--- src/rtl/cpu_phase_ctrl_pkg.sv ---
// Shared phase/fault encodings and default widths for the multi-cycle CPU sequencer.
package cpu_ctrl_pkg;

  localparam int unsigned ADDR_W_DEF = 32;
  localparam int unsigned DATA_W_DEF = 32;
  localparam int unsigned TIMER_W    = 16;

  typedef enum logic [2:0] {
    FETCH      = 3'd0,
    FETCH_WAIT = 3'd1,
    DECODE     = 3'd2,
    EXECUTE    = 3'd3,
    MEM_WAIT   = 3'd4,
    WRITEBACK  = 3'd5,
    HALT       = 3'd6
  } phase_e;

  typedef enum logic [1:0] {
    ERR_NONE    = 2'd0,
    ERR_TIMEOUT = 2'd1,
    ERR_RWCONF  = 2'd2
  } err_e;

endpackage

--- src/rtl/cpu_phase_ctrl_mem_wait_timer.sv ---
// Wait-state watchdog: counts ack-less wait cycles and flags the cycle on which
// the TIMEOUT-th such cycle completes.
module mem_wait_timer
  import cpu_ctrl_pkg::*;
#(
  parameter int unsigned TIMEOUT = 255
) (
  input  logic clk,
  input  logic rst,
  input  logic clear,
  input  logic count,
  output logic expired
);

  localparam logic [TIMER_W-1:0] LAST = TIMER_W'(TIMEOUT - 1);

  logic [TIMER_W-1:0] cnt;

  always_ff @(posedge clk or posedge rst) begin
    if (rst) begin
      cnt <= '0;
    end else if (clear) begin
      cnt <= '0;
    end else if (count) begin
      cnt <= cnt + TIMER_W'(1);
    end
  end

  // Asserted during the wait cycle that would bring the count to TIMEOUT.
  assign expired = count && (cnt == LAST);

endmodule

--- src/rtl/cpu_phase_ctrl.sv ---
// FETCH/DECODE/EXECUTE/MEM/WRITEBACK sequencer over a req/ack memory port.
// Define CPU_SINGLE_STEP_EN to add the step input (one instruction per step edge).
module cpu_phase_ctrl
  import cpu_ctrl_pkg::*;
#(
  parameter int unsigned       ADDR_W   = ADDR_W_DEF,
  parameter int unsigned       DATA_W   = DATA_W_DEF,
  parameter logic [ADDR_W-1:0] RESET_PC = '0,
  parameter int unsigned       TIMEOUT  = 255
) (
  input  logic              clk,
  input  logic              rst,
`ifdef CPU_SINGLE_STEP_EN
  input  logic              step,
`endif
  input  logic              ena,
  input  logic [ADDR_W-1:0] next_pc,
  input  logic [ADDR_W-1:0] alu_res,
  input  logic [DATA_W-1:0] store_data,
  input  logic              dec_rren,
  input  logic              dec_wren,
  input  logic              dec_gp_we,
  output logic              mem_req,
  output logic              mem_we,
  output logic [ADDR_W-3:0] mem_addr,
  output logic [DATA_W-1:0] mem_wdata,
  input  logic [DATA_W-1:0] mem_rdata,
  input  logic              mem_ack,
  output logic [ADDR_W-1:0] pc,
  output logic [DATA_W-1:0] instr,
  output logic [DATA_W-1:0] mdr,
  output logic              gpr_we,
  output logic [2:0]        phase,
  output logic [31:0]       retired,
  output logic [1:0]        err
);

  phase_e state;
  err_e   err_q;
  logic   go;
  logic   in_wait;
  logic   expired;
  logic   unused_bits;

  assign unused_bits = ^alu_res[1:0];
  assign in_wait     = (state == FETCH_WAIT) || (state == MEM_WAIT);
  assign phase       = state;
  assign err         = err_q;

`ifdef CPU_SINGLE_STEP_EN
  logic step_q;
  logic step_pend;
  logic step_edge;

  assign step_edge = step & ~step_q;
  assign go        = ena & step_pend;

  // A fresh edge arriving on the consuming cycle stays pending.
  always_ff @(posedge clk or posedge rst) begin
    if (rst) begin
      step_q    <= 1'b0;
      step_pend <= 1'b0;
    end else begin
      step_q <= step;
      if (state == FETCH && go) begin
        step_pend <= step_edge;
      end else if (step_edge) begin
        step_pend <= 1'b1;
      end
    end
  end
`else
  assign go = ena;
`endif

  mem_wait_timer #(.TIMEOUT(TIMEOUT)) u_timer (
    .clk     (clk),
    .rst     (rst),
    .clear   (!in_wait),
    .count   (in_wait && !mem_ack),
    .expired (expired)
  );

  always_ff @(posedge clk or posedge rst) begin
    if (rst) begin
      state     <= FETCH;
      err_q     <= ERR_NONE;
      pc        <= RESET_PC;
      instr     <= '0;
      mdr       <= '0;
      retired   <= '0;
      mem_req   <= 1'b0;
      mem_we    <= 1'b0;
      mem_addr  <= '0;
      mem_wdata <= '0;
      gpr_we    <= 1'b0;
    end else begin
      gpr_we <= 1'b0;
      case (state)
        FETCH: begin
          if (go) begin
            mem_req  <= 1'b1;
            mem_we   <= 1'b0;
            mem_addr <= pc[ADDR_W-1:2];
            state    <= FETCH_WAIT;
          end
        end
        FETCH_WAIT: begin
          if (mem_ack) begin
            instr   <= mem_rdata;
            mem_req <= 1'b0;
            state   <= DECODE;
          end else if (expired) begin
            mem_req <= 1'b0;
            err_q   <= ERR_TIMEOUT;
            state   <= HALT;
          end
        end
        DECODE: state <= EXECUTE;
        EXECUTE: begin
          if (dec_rren && dec_wren) begin
            err_q <= ERR_RWCONF;
            state <= HALT;
          end else if (dec_rren || dec_wren) begin
            mem_req   <= 1'b1;
            mem_we    <= dec_wren;
            mem_addr  <= alu_res[ADDR_W-1:2];
            mem_wdata <= store_data;
            state     <= MEM_WAIT;
          end else begin
            gpr_we <= dec_gp_we;
            state  <= WRITEBACK;
          end
        end
        MEM_WAIT: begin
          if (mem_ack) begin
            if (!mem_we) mdr <= mem_rdata;
            mem_req <= 1'b0;
            mem_we  <= 1'b0;
            gpr_we  <= dec_gp_we;
            state   <= WRITEBACK;
          end else if (expired) begin
            mem_req <= 1'b0;
            mem_we  <= 1'b0;
            err_q   <= ERR_TIMEOUT;
            state   <= HALT;
          end
        end
        WRITEBACK: begin
          pc      <= next_pc;
          retired <= retired + 32'd1;
          state   <= FETCH;
        end
        default: state <= HALT;
      endcase
    end
  end

endmodule

--- config.mk ---
export PLATFORM = ihp-sg13g2
export DESIGN_NAME = cpu_phase_ctrl
export DESIGN_NICKNAME = d
export VERILOG_FILES = /design/src/rtl/cpu_phase_ctrl_pkg.sv /design/src/rtl/cpu_phase_ctrl_mem_wait_timer.sv /design/src/rtl/cpu_phase_ctrl.sv
export SDC_FILE = /design/constraint.sdc
export NUM_CORES = 1
export LEC_CHECK = 0
export BUFFER_PORTS_ARGS = -buffer_cell sg13g2_buf_2
export CORE_MARGIN = 30
export CORE_UTILIZATION = 40
export CTS_BUF_LIST = sg13g2_buf_4
export DETAILED_ROUTE_END_ITERATION = 8
export PLACE_DENSITY = 0.67
export SETUP_SLACK_MARGIN = 0.4
export SYNTH_ARGS = -nofsm -noshare
export SYNTH_HDL_FRONTEND = slang
export SYNTH_SLANG_ARGS = --single-unit
--- constraint.sdc ---
create_clock -name clk -period 10.8 [get_ports clk]
set_input_delay 0.54 -clock clk [delete_from_list [all_inputs] [get_ports clk]]
set_output_delay 0.54 -clock clk [all_outputs]
set_load 0.01 [all_outputs]
==> results by group, run 1 <==
Outcome
  • Status: complete, no violations

STA
  • RSZ-0062 raised after global routing: no
  • Setup TNS: 0 ns
  • Final hold vios: 0
  • Final period utilization: 19.6%
  • Worst-Margin Slew: around 0.57 ns
  • Min Tclk post-route: 2.11 ns
  • Setup Viol. Count Final: 0
  • Max Slew Vio Count: 0
  • Max-fanout violation count: 0
  • Worst slew margin: 77.4%
  • Worst Clk Skew: between 0.02 and 0.025 ns
  • Max Fclk: about 470 MHz

Clock tree
  • Root buf cell: buf_4
  • TritonCTS Buffers: 47
  • Cts hold-fix bufs: 0
  • Setup bufs post-CTS: 0
  • Clk Latency, worst-skew pair: 0.39 ns
  • CTS tree: built
  • CTS Sinks: 214
  • Post-CTS sizing: 0
  • H-tree levels: 3
  • Clock buffer depth: 3
  • Worst-path clk slew: 0.05 ns

Final layout
  • N_diodes: 0
  • Synthesis-to-layout area growth: 24.9%
  • NumNets Final: roughly 1200
  • Layout cell share with drive strength beyond 1: a little over a third
  • Design area: 20300 um2

Job
  • Max_cap viols: 0

Setup path
  • Arr. time, crit path: 2.37 ns
  • Reg-to-Reg Start: phase[0]
  • Ordered cell list for the critical path: nand3b_1 -> or4_1 -> buf_1 -> nor4_2 -> nand4_1 -> xnor2_1
  • Levels on crit path: 6
  • CP peak stage delay: 0.51 ns
  • CP max-delay cell: nand3b_1
  • Setup slack, reg-to-reg: between 8 and 9 ns
  • Crit start category: flop
  • Crit path buf inv count: 1
  • Crit path max-delay family: simple AND/OR/NAND/NOR gates
  • Critical Path Fanout Max: 8
  • Worst r2r path cells: 6
  • R2r endpoint: retired[26]
  • Critical path endpoint category: flop
  • WS Path Type: flop to flop
  • Crit path from: phase[0]
  • Worst EP required: 11.06 ns

Yosys
  • Synthesized Nets: 773
  • Yosys warns: 1
  • Seq/Total Area, Yosys: 64.4%
  • Main combinational cell family by area after synthesis: multiplexers
  • Synth Area per Inst: 25.5 um2
  • Post-Syn Instances: 638
  • XOR/XNOR share of the synthesized area: about 4.3%
  • Post-synthesis mux area share: 21.3%
  • Post-synth cell types: 27
  • Simple-Gate Fraction of Synth Area: 7.22%
  • FF+latch count, synth: 214
  • Compound-cell area share of the yosys netlist: 0.746%
  • Synth Cell Area: between 15000 and 20000 um2

Floorplan
  • Num rows: between 50 and 60
  • Top-Level Pins: 333
  • Core area: 40300 um2
  • Die Y: roughly 260 um
  • Horiz. Die Dim: 262 um
  • Tap cell count: 0
  • Initial Util: 40.4%
  • Die Area: 68500 um2

Drt
  • DR vias: 6160
  • DRT Pass-1 Iters: 4
  • Metal2 WL: 21800 um
  • First DRT Iteration DRCs: approximately 300
  • DR WL Metal4: between 500 and 600 um
  • Metal3 WL: 16700 um
  • Detail Route Antenna Nets: 0
  • # DRC: 0
  • WL final: 39000 um
  • Drt wl/cell: 36.3 um
  • Vias per cell: 5.72

GRT
  • Largest net degree at the start of global routing: 9
  • Vias in the first global route: ~6800
  • Initial antenna violation count: 0
  • Total grt overflow: 0
  • Total track usage: ~7.3%
  • First-pass GRT wire length: 55700 um

Power
  • Leakage Power: 1380 nW
  • VDD IR max: between 1500 and 2000 uV
  • Cell Pwr Density: ~140 nW/um2

Place
  • Placement Cell Area: 19500 um2
  • IO Port Bufs: 330
  • DP HPWL: 32100 um
  • Placer Congestion: 0.603

Worst hold path
  • Hold path start: retired[26]
  • Hold Path Class: flop to flop
  • Hold Path Depth: 1
  • Hold Path End: retired[26]
[synth_stat cells]
cell type	number	area [um2]
nand3b_1	3	38.1
nor4_2	2	43.5
o21ai_1	8	72.6
and4_1	4	58.1
a22oi_1	2	21.7
nand2_1	25	181
and2_1	5	45.4
a21oi_1	3	27.2
nand2b_1	3	27.2
nor2b_1	5	45.4
buf_1	26	189
buf_4	3	43.5
nor3_1	9	81.6
xor2_1	21	305
inv_1	9	49.0
and3_1	2	25.4
dfrbpq_1	214	10500
nor4_1	4	43.5
buf_2	1	9.07
xnor2_1	27	392
nand4_1	9	98.0
mux2_1	191	3470
buf_8	2	47.2
or2_1	6	54.4
nor2_1	34	247
or4_1	1	14.5
nand3_1	19	172
[cells in the final DEF (no fill, tap or decap)]
cell	instances
and3_1	2
nand3b_1	3
nand2_1	25
or4_1	1
nor3_1	9
inv_2	7
nor4_1	4
a22oi_1	2
nor2_1	34
and4_1	4
nor4_2	2
inv_4	1
dfrbpq_1	214
nor2b_1	5
xnor2_1	27
buf_1	68
xor2_1	21
mux2_1	191
or2_1	6
inv_1	25
buf_4	49
nand2b_1	3
o21ai_1	8
a21oi_1	3
nand3_1	19
nand4_1	9
and2_1	5
buf_2	330
[kinds of logic (layout without fill, tap and decap cells)]
| logic type | Yosys count | count (layout) |
|---|---|---|
| buffers and inverters | 41 | 480 |
| muxes | 191 | 191 |
| and+or+nand+nor | 131 | 131 |
| AOI/OAI and AO/OA | 13 | 13 |
| xor gates and xnor gates | 48 | 48 |
| DFF | 214 | 214 |
[cell type report]
cell class,instances,area [um2]
multi-input cells,383,5460
clock inverters,24,149
flip-flops and latches,214,10500
fillers,2238,20000
clock buffers,49,711
repair buffers,398,3490
inverters,9,49.0
[registers in the layout, summed over array words and instances (netlist names), 3 cells and up]
name,count
mdr,32
mem_wdata,32
pc,32
u_timer.cnt,16
retired,32
instr,32
phase,3
mem_addr,30
[how the worst max path moves through the flow]
stage / endpoint / slack, ns
after floorplan: err[0] / 6.43
after global placement: mem_addr[27] / 8.51
after detailed placement: mem_addr[27] / 8.50
after CTS: retired[26] / 8.62
after global routing: retired[26] / 8.49
final: retired[26] / 8.69
[power by group]
| part | internal, W | switching (W) |
|---|---|---|
| registers | 0.00150 | 0.000112 |
| logic | 0.000431 | 0.000356 |
| clock network | 0.000175 | 0.000194 |
[through the flow]
stage                     utilization, %  std cells  setup slack (ns)  power [W]  hold WS, ns
final                               50.5       1077              8.69    0.00277        0.293
after global routing                50.5       1077              8.49    0.00290        0.266
after CTS                           50.5       1077              8.62    0.00280        0.295
after detailed placement            48.3       1004              8.50    0.00243        0.283
after global placement              48.3       1004              8.51    0.00242        0.269
after floorplan                        -        638              6.43    0.00205        0.285
[routing by layer]
layer / vias up / track usage, % / part of all wire, %
Metal1: 3250 / - / -
Metal2: 2853 / 18.7 / 56
Metal3: 55 / 11.3 / 43
Metal4: 2 / 0.0313 / 1.3
Metal5: - / 0 / 0.015
(Power assumes the default switching activity.)
==> run 2, diff against run 1 <==
Settings changed: ABC_AREA set to 1.
Clock period 10.8 ns to 1.96 ns, I/O delays scaled along.
==> run 2 against run 1 <==
  * Clock skew rose by 0.0085 ns
  * Final cell count rose by 33%
  * Critical path depth rose by 5
  * Clock power grew to 5.4 times the previous value
  * Utilization up 6.1 points
  * Register-to-register slack worse by 8.3 ns
  * Wire length increased by 16%
  * Synthesized cell count increased by 30%
  * Non-clock buffer count up 172
  * Worst setup slack got worse by 8.3 ns
  * Clock-buffer cell count unchanged
  * Critical path type unchanged
==> results by group, run 2 <==
Outcome
  • Status: complete, no violations

Power
  • Net Sw Frac: 15.6%
  • Clock network fraction of design power: 23.2%
  • Cell internal pwr: around 0.0073 W
  • Leakage Power: 1280 nW
  • Total power: 0.00860 W
  • VDD IR max: 7310 uV
  • Cell Pwr Density: between 300 and 400 nW/um2
  • Net Sw Power: 0.00134 W
  • Sequential Power Share: between 70% and 80%
  • Logic pwr share: 6.8%

Final layout
  • Fillers: 2035
  • NumNets Final: 1548
  • Synthesis-to-layout area growth: 40.3%
  • N_diodes: 0
  • Layout cell share with drive strength beyond 1: 29.3%
  • Commonest non-fill, non-tap cells in the layout: buf_2 (343), dfrbpq_1 (214), dlygate4sd3_1 (130)
  • Design area: 22800 um2
  • Commonest non-fill, non-tap cell in the layout: buf_2

Clock tree
  • TritonCTS Buffers: 47
  • Clock buffer depth: 3
  • Worst-path clk slew: roughly 0.05 ns
  • Clk Latency, worst-skew pair: 0.39 ns
  • CTS Sinks: 214
  • CTS tree: built
  • H-tree levels: 3
  • Root buf cell: buf_4

Yosys
  • Simple-Gate Fraction of Synth Area: 13.4%
  • Post-synth cell types: 26
  • Yosys warns: 1
  • FF+latch count, synth: 214
  • Share of the synthesized area in the top cell type: approximately 65%
  • XOR/XNOR share of the synthesized area: between 2 and 2.5%
  • Main synth FF type: dfrbpq_1
  • Compound-cell area share of the yosys netlist: ~8.3%
  • Main combinational cell family by area after synthesis: simple AND/OR/NAND/NOR gates
  • Seq/Total Area, Yosys: 64.6%
  • Synthesized Nets: 967
  • Count leader, synth: dfrbpq_1
  • Area leader, netlist: dfrbpq_1
  • Post-synthesis mux area share: ~7.2%
  • Commonest cells post-synth: dfrbpq_1 (214), nor2_1 (102), a21oi_1 (79)
  • Synth Area per Inst: 19.5 um2
  • Post-Syn Instances: 832
  • Synth top area cells: dfrbpq_1 (65%), mux2_1 (7.2%), nor2_1 (4.6%), a21oi_1 (4.4%), o21ai_1 (3.9%)
  • Synth Cell Area: about 16000 um2

GRT
  • First-pass GRT wire length: 65000 um
  • Vias in the first global route: 8339
  • Largest net degree at the start of global routing: 9
  • Total grt overflow: 0
  • Initial antenna violation count: 0
  • Total track usage: 8.40%

STA
  • Max-fanout violation count: 0
  • Max Fclk: around 650 MHz
  • Worst slew margin: 89.0%
  • Setup Viol. Count Final: 0
  • Min Tclk post-route: 1.53 ns
  • Setup TNS: 0 ns
  • Worst Clk Skew: 0.0313 ns
  • Final hold vios: 0
  • Final period utilization: 78.3%
  • Worst-Margin Slew: 0.275 ns
  • RSZ-0062 raised after global routing: yes
  • Max Slew Vio Count: 0

Drt
  • Metal2 WL: 23300 um
  • DR WL Metal4: 917 um
  • First DRT Iteration DRCs: 427
  • Drt wl/cell: around 32 um
  • Vias per cell: 5.58
  • DR vias: ~8000
  • WL final: approximately 45000 um
  • # DRC: 0
  • DRT Pass-1 Iters: 5
  • Detail Route Antenna Nets: 0
  • Metal3 WL: 21200 um

Job
  • Max_cap viols: 0

Place
  • Placement Cell Area: 19700 um2
  • Placer Congestion: 0.619
  • IO Port Bufs: 330
  • DP HPWL: ~34000 um

Setup path
  • WS Path Type: flop to flop
  • Worst EP required: 2.20 ns
  • Crit start category: flop
  • Critical path endpoint category: flop
  • Arr. time, crit path: 1.78 ns
  • Critical Path Fanout Max: 8

Floorplan
  • Top-Level Pins: 333
  • Horiz. Die Dim: 261 um
  • Initial Util: between 40% and 50%
  • Tap cell count: 0
  • Die Y: 261 um
  • Core area: a little over 40000 um2
  • Num rows: 53
  • Die Area: 68400 um2

Worst hold path
  • Hold Path Class: input pin to flop
run 2: timing repair:
item	CTS	global route
setup buffers	3	10
pin swaps	2	8
gates resized for setup	4	15
hold buffers	127	3
hold endpoints to repair	161	3
setup endpoints to repair	20	81
run 2: power groups by stage:
stage | logic, W | clock network [W] | registers (W)
finish | 0.000584 | 0.00200 | 0.00602
global route | 0.000626 | 0.00222 | 0.00602
CTS | 0.000571 | 0.00202 | 0.00602
detailed placement | 0.000407 | 0 | 0.00609
global placement | 0.000404 | 0 | 0.00609
floorplan | 0.000128 | 0 | 0.00611
run 2: worst paths after layout:
| path | startpoint | endpoint | slack, ns | cells past startpoint |
|---|---|---|---|---|
| worst max-delay path | phase[0] | mem_addr[14] | 0.43 | 11 |
| worst min-delay path | dec_rren | gpr_we | 0.02 | 4 |
| worst max register to register | phase[0] | mem_addr[14] | 0.43 | 11 |
| worst min register to register | u_timer.cnt[7] | u_timer.cnt[7] | 0.29 | 2 |
| max in group asynchronous | rst | instr[21] | 0.89 | 6 |
| min in group asynchronous | rst | u_timer.cnt[13] | 0.38 | 3 |
run 2: logic make-up (layout without fill, tap and decap cells):
| family | count (synthesis) | count (layout) |
|---|---|---|
| buffers and inverters | 113 | 713 |
| AO/OA/AOI/OAI | 149 | 149 |
| XOR/XNOR | 24 | 24 |
| flip-flops | 214 | 214 |
| AND/OR/NAND/NOR | 268 | 268 |
| multiplexers | 64 | 64 |
run 2: final cells by class:
class                           count  area (um2)  area share, %
Sequential cell                   214       10500           46.0
Timing Repair Buffer              570        5980           26.3
Multi-Input combinational cell    505        5080           22.3
Clock buffer                       49         711           3.12
Inverter                           75         417           1.83
Clock inverter                     19         111          0.486
run 2: through the flow:
stage | hold slack [ns] | setup WS, ns | util (%) | std cells
after global routing | 0.00487 | 0.316 | 56.5 | 1432
final | 0.0216 | 0.425 | 56.5 | 1432
after detailed placement | 0.257 | 0.300 | 48.8 | 1221
after global placement | 0.258 | 0.383 | 48.8 | 1221
after floorplan | 0.188 | 0.653 | - | 832
after CTS | 0.000359 | 0.409 | 56.1 | 1419
run 2: worst max-delay path: stages, from the launching register on:
cell	delay (ns)
dfrbpq_1	0.24
inv_2	0.06
nor2_1	0.12
inv_2	0.07
nor2_2	0.11
buf_4	0.15
buf_2	0.12
buf_2	0.13
buf_4	0.14
nand2b_1	0.09
o21ai_1	0.07
a21oi_1	0.09
run 2: per-layer routing:
layer   part of all wire, %  up-vias  track usage (%)
Metal1                    -     4084                -
Metal2                   51     3758             19.8
Metal3                   47      143             14.2
Metal4                  2.0        0            0.150
Metal5                    0        -                0
==> run 3, diff against run 2 <==
Clock period 1.96 ns to 1.44 ns, I/O delays scaled along.
==> run 3 against run 2 <==
  * Total power increased by 38%
  * Non-clock buffer count increased by 135
  * Combinational power increased by 44%
  * Die area unchanged
  * Cell area increased by 19%
  * Sequential power increased by 36%
  * Critical path depth increased by 3
  * Final cell count increased by 9.9%
  * Largest power group unchanged
==> results by group, run 3 (synthesis gave the netlist of run 2 again) <==
STA
  • RSZ-0062 raised after global routing: yes
  • Worst Clk Skew: 0.0120 ns
  • Hold_ws: roughly 0.26 ns
  • Setup TNS: 0 ns
  • Final period utilization: 96.4%
  • Final hold vios: 0
  • Worst slew margin: 89.1%
  • Max Slew Vio Count: 0
  • Setup Viol. Count Final: 0
  • Min Tclk post-route: around 1.4 ns
  • Max Fclk: 721 MHz
  • Max-fanout violation count: 0
  • Worst-Margin Slew: 0.273 ns

Drt
  • # DRC: 0
  • Drt wl/cell: 31.4 um
  • WL final: about 50000 um
  • DR vias: 8709
  • DRT Pass-1 Iters: 4
  • Detail Route Antenna Nets: 0
  • First DRT Iteration DRCs: roughly 500
  • Vias per cell: 5.53

Setup path
  • Critical path endpoint category: flop
  • Reg-to-Reg Start: phase[0]
  • Crit path from: phase[0]
  • Worst EP required: 1.68 ns
  • WS Path Type: flop to flop
  • Critical Path Fanout Max: 4
  • Setup slack, reg-to-reg: 0.05 ns
  • Crit start category: flop
  • Arr. time, crit path: 1.63 ns

Place
  • Placer Congestion: 0.582
  • Placement Cell Area: 20100 um2
  • IO Port Bufs: 330
  • DP HPWL: ~34000 um
  • Placed cell count: 1229

Floorplan
  • Initial Util: 40.3%
  • Horiz. Die Dim: 261 um
  • Core area: about 40000 um2
  • Die Y: 261 um
  • Die Area: 68400 um2
  • Tap cell count: 0
  • Num rows: 53
  • Top-Level Pins: 333

Power
  • Total power: 0.0119 W
  • Clock network fraction of design power: 24.0%
  • Sequential Power Share: 69.0%
  • VDD IR max: roughly 6600 uV
  • Cell internal pwr: 0.00994 W
  • Cell Pwr Density: 439 nW/um2
  • Net Sw Power: roughly 0.002 W
  • Logic pwr share: 7.1%
  • Net Sw Frac: 16.4%
  • Leakage Power: 1120 nW

Worst hold path
  • Hold path start: store_data[27]
  • Hold Path Class: input pin to flop

Clock tree
  • CTS Sinks: 214
  • Worst-path clk slew: 0.04 ns
  • CTS tree: built
  • H-tree levels: 3
  • Clk Latency, worst-skew pair: 0.38 ns
  • Clock buffer depth: 3
  • TritonCTS Buffers: 48
  • Root buf cell: buf_4

Job
  • Max_cap viols: 0

GRT
  • Total track usage: 9.00%
  • Initial antenna violation count: 0
  • Total grt overflow: 0
  • Largest net degree at the start of global routing: 9
  • Vias in the first global route: 8894
  • First-pass GRT wire length: 70000 um

Final layout
  • Synthesis-to-layout area growth: 66.9%
  • N_diodes: 0
  • Fin cells: 1574
  • Commonest non-fill, non-tap cells in the layout: buf_2 (356), dfrbpq_1 (197), dlygate4sd3_1 (135)
  • NumNets Final: 1684
  • Commonest non-fill, non-tap cell in the layout: buf_2
  • Layout cell share with drive strength beyond 1: 46.2%
  • Fillers: roughly 1700
  • Design area: 27100 um2

Outcome
  • Status: complete, no violations
run 3: cell types whose count changed in the layout (fill, tap and decap cells not counted), sizes merged:
cell / before / now
inv: 94 / 101
buf: 489 / 619
dlygate4sd3: 130 / 135
run 3: what timing repair did:
action | 4_1_cts | 5_1_grt
pin swaps | 50 | 45
setup endpoints to repair | 201 | 210
gates resized for setup | 248 | 130
setup buffers | 97 | 38
hold endpoints to repair | 161 | 1
hold buffers | 134 | 1
run 3: worst max-delay path, cell delays in order (launching register included):
cell and delay [ns]:
dfrbpq_2 0.23, inv_4 0.04, buf_1 0.07, nor2_2 0.07
buf_1 0.09, inv_2 0.04, nor2_2 0.07, nor2_2 0.06
buf_8 0.09, inv_8 0.02, nand4_1 0.09, buf_2 0.12
buf_2 0.09, buf_8 0.08, o21ai_1 0.08
run 3: routing by layer:
layer	GRT usage (%)	part of all wire, %	wire [um]	vias to the layer above
Metal3	12.4	38	18700	217
Metal1	-	-	-	4378
Metal4	0.219	3.7	1810	0
Metal2	24.7	58	28900	4114
Metal5	0	0	0	-
run 3: path summary, 6_finish.rpt:
check | end | depth (start not counted)
worst max-delay path | phase[2] | 14
worst min-delay path | mem_wdata[27] | 3
worst max register to register | phase[2] | 14
worst min register to register | retired[31] | 1
max in group asynchronous | instr[0] | 5
min in group asynchronous | mem_addr[21] | 4
run 3: cell type report:
class / instances / area [um2] / share of cell area, %
Sequential cell: 214 / 10500 / 38.8
Timing Repair Buffer: 705 / 9380 / 34.6
Multi-Input combinational cell: 505 / 5830 / 21.5
Clock buffer: 49 / 711 / 2.62
Inverter: 75 / 494 / 1.82
Clock inverter: 26 / 171 / 0.629
run 3: power groups by stage:
stage,Combinational (W),Sequential [W],Clock [W]
after floorplan,0.000184,0.00832,0
after global placement,0.000554,0.00829,0
after detailed placement,0.000563,0.00829,0
after CTS,0.000806,0.00820,0.00287
after global routing,0.000897,0.00821,0.00314
final,0.000839,0.00820,0.00285
run 3: stage by stage:
stage | worst slack, ns | util [%]
detailed placement | 0.0894 | 49.9
global placement | 0.125 | 49.9
finish | 0.0524 | 67.3
floorplan | 0.144 | -
CTS | 0.182 | 64.2
global route | 0.00878 | 67.3
